**src/rtl/conv1_ofm_writer.sv**
```systemverilog
// conv1 output feature-map writer: buffers conv1 pixel vectors and
// serialises each one into LANES-wide words for the ofm RAM.
module conv1_ofm_writer #(
    parameter int WOUT   = 128,
    parameter int CHOUT  = 64,
    parameter int WIDTH  = 16,
    parameter int LANES  = 8,
    parameter int DEPTH  = 2,
    parameter int ADDR_W = 17
) (
    input  logic                   clk,
    input  logic                   rst,
    input  logic                   conv1_sample,
    input  logic [WIDTH-1:0]       ofm [0:CHOUT-1],
    output logic                   ram_we,
    output logic [ADDR_W-1:0]      ram_addr,
    output logic [WIDTH*LANES-1:0] ram_wdata,
    output logic                   ram_feedback,
    output logic                   writer_busy,
    output logic                   overflow
);
    localparam int GROUPS    = CHOUT / LANES;
    localparam int PIX_TOTAL = WOUT * WOUT;
    localparam int GW        = $clog2(GROUPS);
    localparam int PIX_W     = ADDR_W - GW + 1;
    localparam int PW        = (DEPTH > 1) ? $clog2(DEPTH) : 1;
    localparam int CW        = $clog2(DEPTH + 1);
    localparam int CIW       = $clog2(CHOUT);

    typedef enum logic [1:0] {IDLE, WRITE, DONE} state_t;

    state_t             state, state_n;
    logic [GW-1:0]      g, g_n;
    logic [PIX_W-1:0]   pix, pix_n;
    logic [PW-1:0]      wptr, rptr;
    logic [CW-1:0]      count, count_n;
    logic               issue, last, pop, accept, push, drop;
    logic [WIDTH*LANES-1:0] word;
    logic [WIDTH-1:0]   vbuf [0:DEPTH-1][0:CHOUT-1];

    function automatic logic [PW-1:0] ptr_inc(input logic [PW-1:0] p);
        return (p == PW'(DEPTH - 1)) ? '0 : p + PW'(1);
    endfunction

    always_comb begin
        word = '0;
        for (int k = 0; k < LANES; k++)
            word[k*WIDTH +: WIDTH] = vbuf[rptr][CIW'(int'(g) * LANES + k)];
    end

    always_comb begin
        state_n = state;
        g_n     = g;
        pix_n   = pix;
        issue   = 1'b0;
        unique case (state)
            IDLE:    issue = (count != '0);
            WRITE:   issue = 1'b1;
            DONE:    issue = 1'b0;
            default: state_n = IDLE;
        endcase
        last    = issue && (g == GW'(GROUPS - 1));
        pop     = last;
        accept  = conv1_sample && (state != DONE);
        push    = accept && ((count != CW'(DEPTH)) || pop);
        drop    = accept && !push;
        count_n = count + CW'(push) - CW'(pop);
        if (issue) begin
            state_n = WRITE;
            g_n     = g + GW'(1);
            if (last) begin
                // a vector waiting (or arriving now) keeps the stream gapless
                g_n   = '0;
                pix_n = pix + PIX_W'(1);
                if (pix_n == PIX_W'(PIX_TOTAL))
                    state_n = DONE;
                else if (count_n == '0)
                    state_n = IDLE;
            end
        end
    end

    always_ff @(posedge clk) begin
        if (rst) begin
            state        <= IDLE;
            g            <= '0;
            pix          <= '0;
            wptr         <= '0;
            rptr         <= '0;
            count        <= '0;
            ram_we       <= 1'b0;
            ram_addr     <= '0;
            ram_wdata    <= '0;
            ram_feedback <= 1'b0;
            writer_busy  <= 1'b0;
            overflow     <= 1'b0;
        end else begin
            state  <= state_n;
            g      <= g_n;
            pix    <= pix_n;
            count  <= count_n;
            ram_we <= issue;
            if (push)
                wptr <= ptr_inc(wptr);
            if (pop)
                rptr <= ptr_inc(rptr);
            if (issue) begin
                ram_addr  <= {pix[PIX_W-2:0], g};
                ram_wdata <= word;
            end
            if (state == DONE)
                ram_feedback <= 1'b1;
            if (drop)
                overflow <= 1'b1;
            writer_busy <= (count_n != '0) || issue || (state_n == WRITE);
        end
    end

    always_ff @(posedge clk) begin
        if (push)
            for (int i = 0; i < CHOUT; i++)
                vbuf[wptr][i] <= ofm[i];
    end
endmodule

```
**config.mk**
```make
export PLATFORM = asap7
export DESIGN_NAME = conv1_ofm_writer
export DESIGN_NICKNAME = d
export VERILOG_FILES = /design/src/rtl/conv1_ofm_writer.sv
export SDC_FILE = /design/constraint.sdc
export NUM_CORES = 2
export LEC_CHECK = 0
export ABC_CLOCK_PERIOD_IN_PS = 366
export BUFFER_PORTS_ARGS = -buffer_cell BUFx4_ASAP7_75t_R
export CORE_ASPECT_RATIO = 2
export CORE_MARGIN = 0.75
export CORE_UTILIZATION = 40
export CORNER = TC
export DETAILED_ROUTE_END_ITERATION = 10
export HOLD_SLACK_MARGIN = 12.0
export PLACE_DENSITY = 0.57
export SYNTH_ARGS = -nofsm -noshare
export SYNTH_HDL_FRONTEND = slang
export SYNTH_SLANG_ARGS = --single-unit
```
**constraint.sdc**
```tcl
# times in ps, capacitances in fF
create_clock -name clk -period 366 [get_ports clk]
set_input_delay 36.6 -clock clk [delete_from_list [all_inputs] [get_ports clk]]
set_output_delay 36.6 -clock clk [all_outputs]
set_load 2 [all_outputs]
```
Word-level counts from Yosys, hierarchy flattened --
Memories as Yosys holds them, arrays and structs flattened. A register that Yosys moved wholly into a read port is not among the register bits. Index checks and enable logic that the tools add are counted.
Operators by class: add/sub/neg operators 13, order comparisons 8, equal/unequal tests 7, mux-type cells 37, bitwise operators 8, reduce and logical (&&, ||, !) cells 14
Operator list (count):
- $bmux 16 s6 | 8
- $mux 16 | 16
- $ge 6x7->1 const B | 8
- $not 6->6 | 8
- $add 6x3->6 const B | 4
- $add 15x1->15 const B | 1
- $eq 15x15->1 const B | 1
- $add 6x2->6 const B | 2
- $mux 2 | 4
- $mux 1 | 7
- $add 6x1->6 const B | 1
- $eq 2x1->1 const B | 2
- $logic_and 1x1->1 | 4
- $logic_not 2->1 | 2
- $ne 2x2->1 const B | 2
- $reduce_bool 2->1 | 2
- $add 3x1->3 const B | 1
- $eq 3x3->1 const B | 1
- $logic_or 1x1->1 | 3
- $mux 3 | 1
- $reduce_or 3->1 | 1
- $add 1x1->1 const B | 2
- $add 2x1->2 | 1
- $eq 2x2->1 const B | 1
- 4 further kinds | 4
Word-level totals: flip-flop bits (word level) 173, bits in writable memories 2048, bits of input ports 1027, output and inout port bits 149, logic and storage cells 100, memories 1
Memory list:
- vbuf | depth 2, width 1024, rd ports 1, clocked after memory_dff 1, write ports 1, RTL line 39 | logic [WIDTH-1:0] vbuf [0:DEPTH-1][0:CHOUT-1];

Logic depth before layout (Yosys ltp) --
depth after elaboration 14, mapped depth 11, mapped depth without buffers 5

Worst setup path before layout --
Ideal clock, no wire load.
kind reg2reg, from register g[0], to memory vbuf[1][689] in the netlist's numbering, setup time 17.5 ps, data arrival time 326.3 ps, required time 348.5 ps, path slack 22.2 ps, cell stages (with the launch flop) 12, buffers on the path 6, clock period less this slack 343.8 ps, cells stage by stage DFFHQNx1 BUFx2 OR3x1 OA211x2 BUFx3 OR3x1 BUFx6f BUFx12f BUFx12f BUFx12f NAND2x1 OA21x2
Between the ends: longest elaborated chain between the ends 6
Ends and longest elaborated chain:
- start: declaration | RTL line 33 | logic [GW-1:0] g, g_n;
- start signal: assignment | RTL line 99 | g <= g_n;
- $eq 3x3->1 | RTL line 62 | last = issue && (g == GW'(GROUPS - 1));
- $logic_and 1x1->1 | RTL line 62
- $logic_or 1x1->1 | RTL line 65 | push = accept && ((count != CW'(DEPTH)) || pop);
- $logic_and 1x1->1 | RTL line 65
- $mux 1 | RTL line 120 | if (push)
- $mux 1 (implied by the code) | RTL line 122 | vbuf[wptr][i] <= ofm[i];
- end: declaration | RTL line 39
No other way between the ends.

Final worst setup path --
from register g[0], to memory vbuf[1][291] in the netlist's numbering
The elaborated chain is that of the path after synthesis.

==> run metrics <==
Most Used Layer, Global Route=M2; CTS buffer count=107; slew margin rel.=38.84%; Setup WS pre-CTS=-27.15 ps; cell chain of the critical path=OR3x1, OA211x2, OR3x4, BUFx12f, BUFx3, BUFx12f, BUFx12f, BUFx6f, NAND2x1, OA21x2; Worst Hold Class=in2reg; post-synthesis register bit count=2222; kind of critical path=reg2reg; Syn Area/Cell=0.1300 sq um; M4 Use GR=4.230%; Hold Violations, Final=0; final RePlAce weighted congestion=0.5886; Setup crit start kind=flop; total power=26.40 mW; Slew Limit Fails=0; critical path required time=462 ps; reg2reg setup slack=-51 ps; gr ovfl total=0; Placed Instance Area=0.001557 sq mm; die footprint=0.003803 sq mm; DRT iter0 DRCs=2825; MaxCap Viol Count=0; Clock transition at path regs=22 ps; sequential share of the synthesized area=44.88%; predominant post-synthesis flop cell=DFFHQNx1; drt first pass iters=5; PortBufs=1175; worst-margin pin slew=195.7 ps; outcome=finished, violations left; Most common cell on crit path=BUFx12f; worst hold stages=5; post-route cell area=0.002056 sq mm; post-route clock period utilization=114.0%; Syn-to-layout area delta=42.43%; critical path's largest stage delay=70 ps; Setup WS post-layout=-51.16 ps; clk_skew=23.83 ps; largest net degree at the start of global routing=110; vias per cell=7.042; # DRC=0; crit path capture type=flop; DR WL/cell=2.588 microns; Clk Latency, worst-skew pair=123 ps; M3 Use GR=28.09%; Netlist cell types=29; Synth async-reset ratio=0%; filler instances=17217; CTS tree=done; Layout Nets=18414; Max Root-Sink Buffers=3; Final ANT Viol Nets=0; CP max stage cell=DFFHQNx3; ratio of cells with drive above 1 in the final layout=56.67%; Ys Warns=1; core area=0.003598 sq mm; net count after synthesis=12133; Reg2Reg Capture Point=vbuf[1][291]; R2R depth=10; RSZ-0062 raised after global routing=true; leading cell type in the layout, fill and taps excluded=BUFx2; Starting Density=40.12%; vias=128626; worst hold path startpoint=ofm[955]; gr usage total=13.34%; FP Rows=314; most frequent cells in the layout=BUFx2 (5315), DFFHQNx1 (2220), NAND2x1 (1937); crit path DAT=513 ps; worst vdd ir=9.464 mV; die width=43.98 microns; Boundary Pins=1176; final core utilization=57.14%; Final min period=417.2 ps; clock sink total=2222; vias in the first global route=104148; Max H-tree Level=3; Post-Syn Instances=11106; final wirelength=47.26 mm; Detail Placement HPWL=30.74 mm; leakage power=1891 nW; Max FO, Critical Path=26; worst hold endpoint=vbuf[0][955]; Fmax=2397 MHz; ANT cells=0; Die Height=86.46 microns; failing checks=setup timing; pwr dens=12840 mW/mm^2; Post-Syn Area=0.001444 sq mm; worst r2r src=g[0]; M2 usage=29.36%; hold_ws=18.88 ps; Root Buffer Master=BUFx16f; endpoints failing setup=1470; first-pass GRT wire length=63.15 mm
-- through the flow --
| stage | TNS (ps) | instances |
|---|---|---|
| finish | -29583 | 18265 |
| global route | -53757 | 18265 |
| CTS | -38567 | 15446 |
| detailed placement | -9762 | 12602 |
| global placement | -7726 | 12602 |
| floorplan | 0 | 11106 |
-- synth_stat cells, drive strengths merged, types with 2 or more instances --
cell type / number / area [sq um]
AOI21: 3 / 0.3499
OA33: 254 / 37.03
BUF: 905 / 84.07
OR5: 3 / 0.3499
NOR2: 1022 / 89.40
OA211: 1169 / 136.4
OA21: 1031 / 105.2
XNOR2: 7 / 1.123
NOR3: 2 / 0.4520
NAND2: 2072 / 181.3
OR4: 8 / 0.8165
DFFHQN: 2222 / 647.9
AND3: 16 / 1.400
AO21: 1158 / 101.3
XOR2: 4 / 0.6415
OR3: 13 / 1.137
OAI21: 6 / 0.6998
INV: 1187 / 51.92
OR2: 4 / 0.3499
AND2: 16 / 1.400
-- cell families after synthesis --
| family | share of synthesized area (%) |
|---|---|
| XOR/XNOR | 0.1222 |
| AO/OA/AOI/OAI | 26.41 |
| AND/OR/NAND/NOR | 19.17 |
| flip-flops | 44.88 |
| buffers and inverters | 9.419 |
-- sequential cells by signal (all words and copies together) (netlist names), named ones only --
register      cells
ram_we            1
state             2
g                 3
count             2
overflow          1
writer_busy       1
ram_addr         17
wptr              1
rptr              1
ram_feedback      1
ram_wdata       128
pix              15
vbuf           2048
-- where the power goes --
| part | internal [mW] | leakage (nW) | switching [mW] |
|---|---|---|---|
| registers | 10.2 | 507 | 1.41 |
| clock network | 3.67 | 101 | 2.67 |
| logic | 5.04 | 1280 | 3.39 |
| total | 18.9 | 1890 | 7.47 |
-- what timing repair did --
item,CTS,global route
gates cloned,53,50
setup endpoints to repair,1754,2008
gates resized for setup,256,283
setup buffers,16,35
hold endpoints to repair,2073,1305
pin swaps,10,32
hold buffers,2575,2734
-- layout make-up --
cell class / instances / area (sq um) / area share [%]
sequential: 2222 / 648.0 / 31.51
multi-input combinational: 6792 / 667.7 / 32.47
tap: 786 / 22.92 / 1.115
clock inverter: 44 / 5.978 / 0.2907
timing repair buffer: 7077 / 600.9 / 29.22
clock buffer: 157 / 58.76 / 2.857
inverter: 1187 / 52.04 / 2.531
-- routing by layer --
layer	wire, microns	up-vias	share of wire (%)
M1	-	49493	-
M2	16720	70221	35
M3	24380	8115	52
M4	5059	787	11
M5	1095	8	2.3
M6	6	2	0.013
M7	2	-	0.0042
-- worst max-delay path: cells and delay by family, from the launching register on --
family	cells	cell delay (ps)
AO/OA/AOI/OAI	2	60
flip-flops	1	70
AND/OR/NAND/NOR	3	112
buffers and inverters	5	123
-- worst max path at each step --
stage,endpoint,slack (ps),startpoint,depth (start not counted)
6_report,vbuf[1][291],-51,g[0],10
5_1_grt,vbuf[1][733],-60,g[0],11
4_1_cts,vbuf[1][522],-49,g[0],9
3_5_place_dp,vbuf[1][967],-27,g[0],8
3_3_place_gp,ram_wdata[54],-34,g[0],7
2_1_floorplan,vbuf[1][689],22,g[0],11
No activity file was read; power rests on OpenSTA's default activity.
